## src/rtl/johnson_decoder.sv

```systemverilog
// johnson_decoder: registered decoder/checker for Johnson-coded state.
// Converts each sampled code into a binary index and a one-hot vector,
// flags illegal codes, and keeps a saturating error count.
// Optional feature macro: JOHNSON_DECODER_SEQ_CHECK_EN
//   defined   -> lock FSM, prev register, mismatch tracking and seq_err built
//   undefined -> seq_err/locked tied to 0, err_count counts illegal codes only
module johnson_decoder #(
  parameter  int unsigned WIDTH = 4,
  localparam int unsigned IDXW  = $clog2(2 * WIDTH)
) (
  input  logic                 clk,
  input  logic                 rst,
  input  logic                 in_valid,
  input  logic [WIDTH-1:0]     code,
  output logic                 out_valid,
  output logic [IDXW-1:0]      idx,
  output logic [2*WIDTH-1:0]   onehot,
  output logic                 illegal,
  output logic                 seq_err,
  output logic                 locked,
  output logic [7:0]           err_count
);

  localparam int unsigned NST = 2 * WIDTH;
  localparam int unsigned CNTW = 8;

  // Johnson code for state k: k LSBs set for k<=WIDTH, else (2*WIDTH-k) MSBs set.
  function automatic logic [WIDTH-1:0] johnson_pattern(input int unsigned k);
    logic [WIDTH-1:0] ones;
    ones = '1;
    if (k <= WIDTH) return ~(ones << k);
    else            return ones << (k - WIDTH);
  endfunction

  logic                 code_legal_c;
  logic [IDXW-1:0]      code_idx_c;
  logic [NST-1:0]       code_onehot_c;

  logic                 out_valid_q, out_valid_d;
  logic [IDXW-1:0]      idx_q, idx_d;
  logic [NST-1:0]       onehot_q, onehot_d;
  logic                 illegal_q, illegal_d;
  logic                 seq_err_q, seq_err_d;
  logic [CNTW-1:0]      err_count_q, err_count_d;

`ifdef JOHNSON_DECODER_SEQ_CHECK_EN
  typedef enum logic {
    ST_UNLOCKED = 1'b0,
    ST_LOCKED   = 1'b1
  } state_e;

  state_e               state_q, state_d;
  logic [IDXW-1:0]      prev_q, prev_d;
  logic                 mis_q, mis_d;
  logic [IDXW-1:0]      succ_c;
`endif

  // Match the incoming code against every member of the sequence.
  always_comb begin
    code_legal_c  = 1'b0;
    code_idx_c    = '0;
    code_onehot_c = '0;
    for (int unsigned k = 0; k < NST; k++) begin
      if (code == johnson_pattern(k)) begin
        code_legal_c = 1'b1;
        code_idx_c   = IDXW'(k);
      end
    end
    if (code_legal_c) code_onehot_c[code_idx_c] = 1'b1;
  end

`ifdef JOHNSON_DECODER_SEQ_CHECK_EN
  // Expected next index after prev, wrapping from 2*WIDTH-1 to 0.
  always_comb begin
    succ_c = (prev_q == IDXW'(NST - 1)) ? '0 : prev_q + IDXW'(1);
  end
`endif

  // Next-state logic for result registers, lock FSM and error counter.
  always_comb begin
    out_valid_d = in_valid;
    illegal_d   = in_valid & ~code_legal_c;
    seq_err_d   = 1'b0;
    idx_d       = idx_q;
    onehot_d    = onehot_q;
    if (in_valid) begin
      idx_d    = code_idx_c;
      onehot_d = code_onehot_c;
    end

`ifdef JOHNSON_DECODER_SEQ_CHECK_EN
    state_d = state_q;
    prev_d  = prev_q;
    mis_d   = mis_q;
    if (in_valid) begin
      if (!code_legal_c) begin
        state_d = ST_UNLOCKED;
        mis_d   = 1'b0;
      end else begin
        prev_d = code_idx_c;
        case (state_q)
          ST_UNLOCKED: begin
            state_d = ST_LOCKED;
            mis_d   = 1'b0;
          end
          ST_LOCKED: begin
            if (code_idx_c == succ_c) begin
              mis_d = 1'b0;
            end else begin
              seq_err_d = 1'b1;
              // A second consecutive mismatch drops lock.
              if (mis_q) begin
                state_d = ST_UNLOCKED;
                mis_d   = 1'b0;
              end else begin
                mis_d = 1'b1;
              end
            end
          end
          default: state_d = ST_UNLOCKED;
        endcase
      end
    end
`endif

    err_count_d = err_count_q;
    if ((illegal_d || seq_err_d) && (err_count_q != '1)) begin
      err_count_d = err_count_q + CNTW'(1);
    end
  end

  // State and output registers with synchronous reset.
  always_ff @(posedge clk) begin
    if (rst) begin
      out_valid_q <= 1'b0;
      idx_q       <= '0;
      onehot_q    <= '0;
      illegal_q   <= 1'b0;
      seq_err_q   <= 1'b0;
      err_count_q <= '0;
`ifdef JOHNSON_DECODER_SEQ_CHECK_EN
      state_q     <= ST_UNLOCKED;
      prev_q      <= '0;
      mis_q       <= 1'b0;
`endif
    end else begin
      out_valid_q <= out_valid_d;
      idx_q       <= idx_d;
      onehot_q    <= onehot_d;
      illegal_q   <= illegal_d;
      seq_err_q   <= seq_err_d;
      err_count_q <= err_count_d;
`ifdef JOHNSON_DECODER_SEQ_CHECK_EN
      state_q     <= state_d;
      prev_q      <= prev_d;
      mis_q       <= mis_d;
`endif
    end
  end

  assign out_valid = out_valid_q;
  assign idx       = idx_q;
  assign onehot    = onehot_q;
  assign illegal   = illegal_q;
  assign seq_err   = seq_err_q;
  assign err_count = err_count_q;
`ifdef JOHNSON_DECODER_SEQ_CHECK_EN
  assign locked    = (state_q == ST_LOCKED);
`else
  assign locked    = 1'b0;
`endif

endmodule
```

## config.mk

```make
export PLATFORM = ihp-sg13g2
export DESIGN_NAME = johnson_decoder
export DESIGN_NICKNAME = d
export VERILOG_FILES = /design/src/rtl/johnson_decoder.sv
export SDC_FILE = /design/constraint.sdc
export NUM_CORES = 1
export LEC_CHECK = 0
export BUFFER_PORTS_ARGS = -buffer_cell sg13g2_buf_2
export CELL_PAD_IN_SITES_DETAIL_PLACEMENT = 0
export CELL_PAD_IN_SITES_GLOBAL_PLACEMENT = 1
export CORE_MARGIN = 25
export CORE_UTILIZATION = 45
export CTS_CLUSTER_SIZE = 7
export DETAILED_ROUTE_END_ITERATION = 6
export GPL_TIMING_DRIVEN = 0
export MAX_ROUTING_LAYER = Metal4
export PLACE_DENSITY = 0.85
export SETUP_SLACK_MARGIN = 0.3
export SYNTH_ARGS = -nofsm -noshare
export SYNTH_HDL_FRONTEND = slang
export SYNTH_SLANG_ARGS = --single-unit
export TNS_END_PERCENT = 100
```

## constraint.sdc

```tcl
create_clock -name clk -period 3.44 [get_ports clk]
set_clock_uncertainty 0.2 [all_clocks]
set_input_delay 0.688 -clock clk [delete_from_list [all_inputs] [get_ports clk]]
set_output_delay 0.688 -clock clk [all_outputs]
set_load 0.02 [all_outputs]
```

==> impl_results.md, run 1 <==
- Post-Route Setup TNS: 0 ns
- Initial antenna violation count: 0
- Worst r2r src: err_count[1]
- Gate Count Post-Synth: 130
- DR iter-0 viols: 49
- Register bit total from synthesis: 21
- RSZ-0062 raised after global routing: false
- Crit path kind: in2reg
- Port Buffer Count: 24
- Tap cells: 0
- Critical Path End Type: register
- Most numerous cell on the critical path: buf_4
- Final worst path period need: 1.71 ns
- Nets: 196
- Final ANT Viol Nets: 0
- Outcome: finished clean
- CTS Hold Buffers Added: 0
- Synth cell types: 29
- Yosys warnings: 1
- DRC violations left: 0
- Clock Latency Late Sink: 0.19 ns
- Critical Path Fanout Max: 8
- Core area: 0.00435 sq mm
- TritonCTS Buffers: 5
- Critical path's largest stage delay: 0.17 ns
- Startpoint Class: input port
- P_leak: 117 nW
- CP max stage cell: a221oi_1
- Number of instances in the placed design: 182
- Switching portion of total power: 17.2%
- Routed wire length: 4.13 mm
- Post-CTS sizing: 0
- Fin crit share: 49.8%
- Hold Startpoint: onehot[6]
- CP Launch Point: code[2]
- Max-fanout violation count: 0
- Max Root-Sink Buffers: 2
- MaxCap Viol Count: 0
- Avg Cell Area, Syn: 16.3 sq um
- HPWL after DPL: 3.36 mm
- Vias per cell: 5.42
- Post-CTS setup buffer count: 0
- Fillers: 252
- Die height: 119 microns
- Syn-to-layout area delta: 22.8%
- Reg clk slew, reported paths: 0.07 ns
- Max-slew violation count: 0
- Top Family by Delay on Critical Path: buffers and inverters
- Finish-stage setup viols: 0
- Finished Layout Cells: 190
- Core Rows: 17
- Remaining Overflow, GRT: 0
- Crit path buf inv count: 4
- Final hold viol count: 0
- CTS tree: done
- Die width: 119 microns
- Vias in the first global route: 1100
- First-pass GRT wire length: 6.61 mm
- Slew headroom: 89.3%
- CP cell instances: buf_4 > buf_1 > inv_1 > and3_2 > or2_1 > buf_4 > a221oi_1
- Worst slew pin tran: 0.269 ns
- Comb pwr share: 9.6%
- Global-route usage over all layers: 5.90%
- Data required time of the worst path: 3.28 ns
- # IOs: 30
- PwrDens: 179 mW/mm^2
- Vias: 1030
- Register share of total power: 72.3%
- Clock share of power: 18.0%
- Die Footprint: 0.0141 sq mm
- Peak VDD IR: 0.00115 V
- Type of the most critical hold path: reg2reg
- # diodes: 0
- Largest net degree at the start of global routing: 9
- R2r setup slk: 2.20 ns
- Clock root cell: buf_2
- Initial cell density of the core: 48.6%
- H-tree Lvls: 2
- Top_reg_cell synth: dfrbpq_1
- Cell area after synthesis: 0.00212 sq mm
- Drt wl/cell: 21.8 microns
- Gpl congestion: 0.605
- Arrival time worst endpoint: 1.55 ns
- Internal: 0.385 mW
- Sequential share of the synthesized area: 48.6%
- CTS Sinks: 21
- Core Util, Final: 59.7%
- Share of cells above drive strength 1: 19.5%
- Switching power: 0.0799 mW
- Fmax: 584 MHz
- 1st-pass router iterations: 4
==> logic make-up (layout without fill, tap and decap cells) <==
kind of cell / Yosys count / in the layout / share of synthesized area [%]
multiplexers: 4 / 4 / 3.52
flip-flops: 21 / 21 / 48.6
AO/OA/AOI/OAI: 21 / 21 / 10.5
other: 2 / 23 / 0.686
AND/OR/NAND/NOR: 63 / 63 / 27.3
buffers and inverters: 18 / 57 / 8.75
XOR/XNOR: 1 / 1 / 0.686
==> placed cells by master (no fill, tap or decap), drive strengths merged <==
cell and count:
a21o 1, a21oi 11, a221oi 5, and2 5, and3 1, and4 2
buf 46, dfrbpq 21, inv 11, mux2 4, nand2 11, nand2b 3
nand3 7, nand4 9, nor2 11, nor2b 5, nor3 4, nor4 2
o21ai 4, or2 3, tiehi 21, tielo 2, xnor2 1
==> power groups by stage <==
stage | clock (mW) | sequential (mW) | combinational, mW
after floorplan | 0 | 0.346 | 0.0278
after global placement | 0 | 0.343 | 0.0419
after detailed placement | 0 | 0.343 | 0.0444
after CTS | 0.0868 | 0.336 | 0.0446
after global routing | 0.101 | 0.336 | 0.0497
final | 0.0839 | 0.337 | 0.0448
==> layout make-up <==
class / count / area [sq um] / share of cell area, %
Sequential cell: 21 / 1030 / 39.6
Multi-Input combinational cell: 89 / 887 / 34.1
Timing Repair Buffer: 31 / 269 / 10.3
Tie cell: 23 / 167 / 6.42
Buffer: 10 / 142 / 5.45
Clock buffer: 5 / 45.4 / 1.75
Inverter: 8 / 43.5 / 1.68
Clock inverter: 3 / 16.3 / 0.628
==> state kept, by name, indices dropped and copies added, names as in the netlist <==
signal and count:
idx 3, out_valid 1, onehot 8, illegal 1
err_count 8
==> stage by stage <==
stage | hold slack [ns] | setup slack (ns) | cell area [sq um] | power [mW]
final | 0.106 | 1.73 | 2600 | 0.465
after global routing | 0.132 | 1.65 | 2600 | 0.486
after CTS | 0.111 | 1.75 | 2600 | 0.468
after detailed placement | 0.0895 | 1.59 | 2540 | 0.387
after global placement | 0.0888 | 1.66 | 2490 | 0.385
after floorplan | 0.134 | 1.82 | 2270 | 0.373
==> layer usage <==
layer	vias to the layer above	global-route usage (%)	wire [microns]
Metal3	22	6.50	1740
Metal5	-	-	0
Metal4	0	0	110
Metal2	442	11.0	2280
Metal1	566	-	-
==> worst paths after layout <==
path / depth (start not counted) / end
hold / removal: 2 / onehot[6]
setup reg to reg: 4 / err_count[1]
hold reg to reg: 2 / onehot[6]
setup / recovery: 7 / err_count[6]
==> worst register-to-register path, delay by kind of cell, from the launching register on <==
family	cells	stage delay [ns]
DFF	1	0.24
and+or+nand+nor	3	0.54
muxes	1	0.14
==> synth_stat cells, types with 4 or more instances <==
library cell  number  area [sq um]
nand2_1           11          79.8
a221oi_1           5          72.6
buf_1              6          43.5
o21ai_1            4          36.3
and2_1             5          45.4
inv_1              8          43.5
nor2_1            11          79.8
nor2b_1            4          36.3
nand4_1            9          98.0
nand3_1            7          63.5
a21oi_1           11          99.8
dfrbpq_1          21          1030
Note: power is estimated with default switching activity, not from simulation.
==> run 2: changes to the inputs <==
ABC_AREA = 1   (was default)
CORE_UTILIZATION = 40   (was 45)
PLACE_DENSITY = 0.79   (was 0.85)
clock period = 1.7 ns   (was 3.44 ns; I/O delays follow)
==> run 2 against run 1 <==
Compared with the run above:
- non-clock buffer count increased by 6
- synthesized cell count shrank 3.1%
- sequential share of layout area rose by 1.0 points
- via count shrank 2.5%
- largest power group unchanged
- first-iteration DRC count rose by 110%
- flip-flop and latch count unchanged
- clock power up 100%
- synthesized area decreased by 9.0%
==> impl_results.md, run 2 <==
- Cell area after synthesis: 0.00193 sq mm
- Critical Path End Type: register
- Port Buffer Count: 26
- Critical Path Fanout Max: 8
- H-tree Lvls: 2
- Die height: 119 microns
- Core Rows: 17
- Slew headroom: 92.4%
- Vias: 1004
- Synth cell types: 23
- Type of the most critical hold path: reg2reg
- Initial cell density of the core: 43.6%
- Post-Route Setup TNS: 0 ns
- Avg Cell Area, Syn: 15.3 sq um
- TritonCTS Buffers: 5
- Arrival time worst endpoint: 1.31 ns
- DRC violations left: 0
- PwrDens: 371 mW/mm^2
- P_leak: 123 nW
- Remaining Overflow, GRT: 0
- CTS Hold Buffers Added: 0
- Die Footprint: 0.0143 sq mm
- DR iter-0 viols: 104
- Top_reg_cell synth: dfrbpq_1
- Initial antenna violation count: 0
- Final hold viol count: 0
- Routed wire length: 4.18 mm
- Core Util, Final: 57.8%
- Fmax: 703 MHz
- Top-count cell post-synth: nand2_1
- Finished Layout Cells: 196
- R2r endpoint: err_count[0]
- Vias in the first global route: 973
- Top Family by Delay on Critical Path: simple AND/OR/NAND/NOR gates
- Share of cells above drive strength 1: 26.0%
- Fin crit share: 83.7%
- CP Launch Point: err_count[2]
- Max-fanout violation count: 0
- Most frequent cells in the layout: buf_2, tiehi, nand2_1
- Gate Count Post-Synth: 126
- Final worst path period need: 1.42 ns
- Outcome: finished clean
- CTS tree: done
- Syn-to-layout area delta: 32.3%
- Final ANT Viol Nets: 0
- Crit path capture: err_count[0]
- MaxCap Viol Count: 0
- R2r setup slk: 0.28 ns
- Clock root cell: buf_2
- Number of instances in the placed design: 177
- Yosys warnings: 1
- Worst reg-to-reg path cell count: 9
- Sequential Area: 0.00103 sq mm
- Die width: 119 microns
- Largest net degree at the start of global routing: 9
- HPWL after DPL: 3.27 mm
- Drt wl/cell: 21.3 microns
- Critical path's largest stage delay: 0.22 ns
- CP cell instances: nand3_1 > buf_2 > nor3_2 > nand4_1 > buf_4 > buf_8 > nand2_2 > buf_1 > a21oi_1
- Register bit total from synthesis: 21
- Top area cells in the synthesized netlist: dfrbpq_1, nand2_1, a21oi_1
- CP max stage cell: dfrbpq_2
- RSZ-0062 raised after global routing: true
- Crit path buf inv count: 4
- Worst slew pin tran: 0.190 ns
- Peak VDD IR: 0.00343 V
- Nets: 202
- Area share of the largest cell type after synthesis: 53.4%
- Max-slew violation count: 0
- WP depth: 9
- Synth area leader: dfrbpq_1
- Sequential share of the synthesized area: 53.4%
- Global-route usage over all layers: 5.67%
- Max Root-Sink Buffers: 2
- Startpoint Class: register
- Core area: 0.00441 sq mm
- First-pass GRT wire length: 6.15 mm
- CTS Sinks: 21
- Multi-input logic area: 802 sq um
- Reg clk slew, reported paths: 0.06 ns
- Crit path kind: reg2reg
- Clock Latency Late Sink: 0.20 ns
- Finish-stage setup viols: 0
- # diodes: 0
- # IOs: 30
- 1st-pass router iterations: 4
- Worst r2r src: err_count[2]
- Tap cells: 0
- Commonest non-fill, non-tap cell in the layout: buf_2
- Vias per cell: 5.12
- Synth top cells by count: nand2_1, dfrbpq_1, a21oi_1
- Data required time of the worst path: 1.59 ns
- Gpl congestion: 0.607
- Fillers: 263
## run 2: metal layers
layer   vias up  global-route usage (%)  routed length (microns)
Metal2      435                    9.99                     2280
Metal4        0                       0                       72
Metal1      549                       -                        -
Metal3       20                    6.71                     1830
Metal5        -                       -                        0
## run 2: worst min-delay path: stages, from the launching register on
cell and delay [ns]:
dfrbpq_1 0.19, nand3_1 0.05, o21ai_1 0.04
## run 2: through the flow
stage / total power, mW / setup WS, ns / cell area (sq um) / hold slack [ns]
6_report: 0.945 / 0.277 / 2550 / 0.109
5_1_grt: 0.988 / 0.221 / 2550 / 0.0797
4_1_cts: 0.946 / 0.287 / 2420 / 0.0839
3_5_place_dp: 0.779 / 0.196 / 2340 / 0.0964
3_3_place_gp: 0.776 / 0.208 / 2310 / 0.0918
2_1_floorplan: 0.747 / 0.454 / 2080 / 0.138
## run 2: logic make-up (layout without fill, tap and decap cells)
group	after synthesis	after routing	share of synthesized area, %
AO/OA/AOI/OAI	24	24	11.6
other	2	23	0.754
flip-flops	21	21	53.4
buffers and inverters	18	67	6.13
AND/OR/NAND/NOR	57	57	25.1
XOR/XNOR	4	4	3.02
## run 2: worst min-delay path by stage
stage / to / startpoint / slack [ns] / depth (start not counted)
2_1_floorplan: onehot[5] / onehot[5] / 0.14 / 2
3_3_place_gp: onehot[5] / onehot[5] / 0.09 / 2
3_5_place_dp: onehot[5] / onehot[5] / 0.1 / 2
4_1_cts: err_count[3] / rst / 0.08 / 2
5_1_grt: err_count[2] / rst / 0.08 / 2
6_report: onehot[5] / onehot[5] / 0.11 / 2
## run 2: repair_timing
item	CTS	global route
setup endpoints to repair	7	7
pin swaps	1	6
gates resized for setup	1	15
setup buffers	2	9
endpoints found under the hold margin	0	0
## run 2: where the power goes
part,total (mW),switching [mW],internal (mW)
Combinational,0.0859,0.0573,0.0285
Clock,0.171,0.107,0.0640
Sequential,0.688,0.00528,0.683
Total,0.945,0.169,0.776
## run 2: final cells by class
class	instances	area share [%]
buffer	6	2.07
clock buffer	5	1.78
clock inverter	3	0.641
inverter	12	2.56
multi-input combinational	85	31.5
sequential	21	40.6
tie	23	6.55
timing repair buffer	41	14.3
==> run 3: changes to the inputs <==
ABC_AREA = 0   (was 1)
CORE_UTILIZATION = 42   (was 40)
PLACE_DENSITY = 0.8   (was 0.79)
clock period = 1.4 ns   (was 1.7 ns; I/O delays follow)
==> run 3 against run 2 <==
Compared with the run above:
- utilization grew 4.0 points
- critical path type is now in2reg
- critical endpoint is now err_count[6]
- power grew 33%
- flip-flop and latch count is the same
- critical path depth shrank 1
- final cell count grew 6.1%
==> impl_results.md, run 3 (same netlist as run 1, synthesis figures left out) <==
- Die width: 121 microns
- Largest net degree at the start of global routing: 9
- Nets: 214
- Setup WS post-layout: 0.244 ns
- Peak VDD IR: 0.00314 V
- Max Root-Sink Buffers: 2
- Data required time of the worst path: 1.25 ns
- Clock share of power: 21.8%
- Placed cell area: 0.00257 sq mm
- Core Rows: 18
- HPWL after DPL: 3.44 mm
- # IOs: 30
- Worst hold slack: 0.0821 ns
- CTS Sinks: 21
- Remaining Overflow, GRT: 0
- Fin area: 0.00294 sq mm
- Internal: 1.04 mW
- Clock Latency Late Sink: 0.19 ns
- Most frequent cells in the layout: buf_2, buf_1, tiehi
- Tap cells: 0
- Crit path kind: in2reg
- Syn-to-layout area delta: 39.2%
- Vias: 1116
- Die Footprint: 0.0146 sq mm
- Critical Path End Type: register
- Routed wire length: 4.50 mm
- Global-route usage over all layers: 6.55%
- 1st-pass router iterations: 4
- Slew headroom: 93.5%
- DRC violations left: 0
- Commonest non-fill, non-tap cell in the layout: buf_2
- Total power: 1.25 mW
- CTS tree: done
- Critical Path Fanout Max: 6
- Final ANT Viol Nets: 0
- R2r setup slk: 0.28 ns
- Reg clk slew, reported paths: 0.04 ns
- Setup Slack @ Placement: -0.0818 ns
- Fin crit share: 82.6%
- Final worst path period need: 1.16 ns
- Initial cell density of the core: 44.4%
- Final hold viol count: 0
- Startpoint Class: input port
- Core area: 0.00477 sq mm
- Comb pwr share: 11.9%
- P_leak: 129 nW
- DR iter-0 viols: 37
- Gpl congestion: 0.625
- Port Buffer Count: 24
- Vias in the first global route: 1205
- Most numerous cell on the critical path: buf_16
- Vias per cell: 5.37
- Max-fanout violation count: 0
- Fmax: 865 MHz
- Post-Route Setup TNS: 0 ns
- CP max stage cell: mux2_1
- Worst r2r src: err_count[2]
- First-pass GRT wire length: 7.48 mm
- Hold Startpoint: code[3]
- Switching portion of total power: 16.7%
- Finish-stage setup viols: 0
- Worst slew pin tran: 0.164 ns
- # diodes: 0
- MaxCap Viol Count: 0
- H-tree Lvls: 2
- Outcome: finished clean
- Top Family by Delay on Critical Path: buffers and inverters
- TritonCTS Buffers: 5
- Type of the most critical hold path: in2reg
- Register share of total power: 66.4%
- RSZ-0062 raised after global routing: true
- Share of cells above drive strength 1: 25.5%
- Critical path's largest stage delay: 0.12 ns
- Drt wl/cell: 21.6 microns
- Initial antenna violation count: 0
- PwrDens: 425 mW/mm^2
- Arrival time worst endpoint: 1.01 ns
- CP cell instances: buf_16 > buf_16 > mux2_1 > and3_2 > or2_1 > buf_8 > buf_2 > a221oi_1
- CP Launch Point: code[3]
- Die height: 121 microns
- Clock root cell: buf_4
- Crit path buf inv count: 4
- Switching power: 0.209 mW
- Max-slew violation count: 0
-- run 3: cell types whose count changed in the layout (fill, tap and decap cells not counted), moves of 6 or more --
cell / change
buf_2: -7
nand4_1: +6
nand2_1: -8
buf_1: +6
buf_4: +6
-- run 3: per-stage QoR --
step                utilization (%)  instances
finish                         61.8        208
global route                   61.8        208
CTS                            60.5        206
detailed placement             53.8        182
global placement               52.7        175
floorplan                         -        151
-- run 3: timing repair --
action	in CTS	in global routing
pin swaps	9	12
setup buffers	16	2
hold buffers	0	0
gates resized for setup	15	6
endpoints found under the setup margin	9	21
-- run 3: routing by layer --
layer	up-vias	global-route usage (%)	part of all wire, %	wire length, microns
Metal1	602	-	-	-
Metal2	492	11.4	51	2300
Metal3	22	7.84	47	2120
Metal4	0	0	1.6	74
Metal5	-	-	0	0
-- run 3: worst paths after layout --
kind | cells after the start | endpoint
min | 3 | onehot[4]
max | 8 | err_count[6]
min reg2reg | 2 | onehot[6]
max reg2reg | 5 | err_count[1]
-- run 3: final cells by class --
class | instances | area (sq um)
buffer | 10 | 172
clock buffer | 5 | 72.6
clock inverter | 3 | 16.3
fill | 269 | 1820
inverter | 8 | 45.4
multi-input combinational | 89 | 898
sequential | 21 | 1040
tie | 23 | 167
timing repair buffer | 49 | 537
-- run 3: worst register-to-register path, stage delays in order, from the launching register on --
cell      delay, ns
dfrbpq_2       0.20
nand4_1        0.14
buf_2          0.13
or2_1          0.11
and4_1         0.10
mux2_1         0.13
-- run 3: power by group through the flow --
| stage | logic, mW | registers, mW | clock network, mW |
|---|---|---|---|
| after floorplan | 0.0710 | 0.851 | 0 |
| after global placement | 0.107 | 0.843 | 0 |
| after detailed placement | 0.112 | 0.844 | 0 |
| after CTS | 0.139 | 0.831 | 0.285 |
| after global routing | 0.164 | 0.831 | 0.311 |
| final | 0.148 | 0.832 | 0.273 |
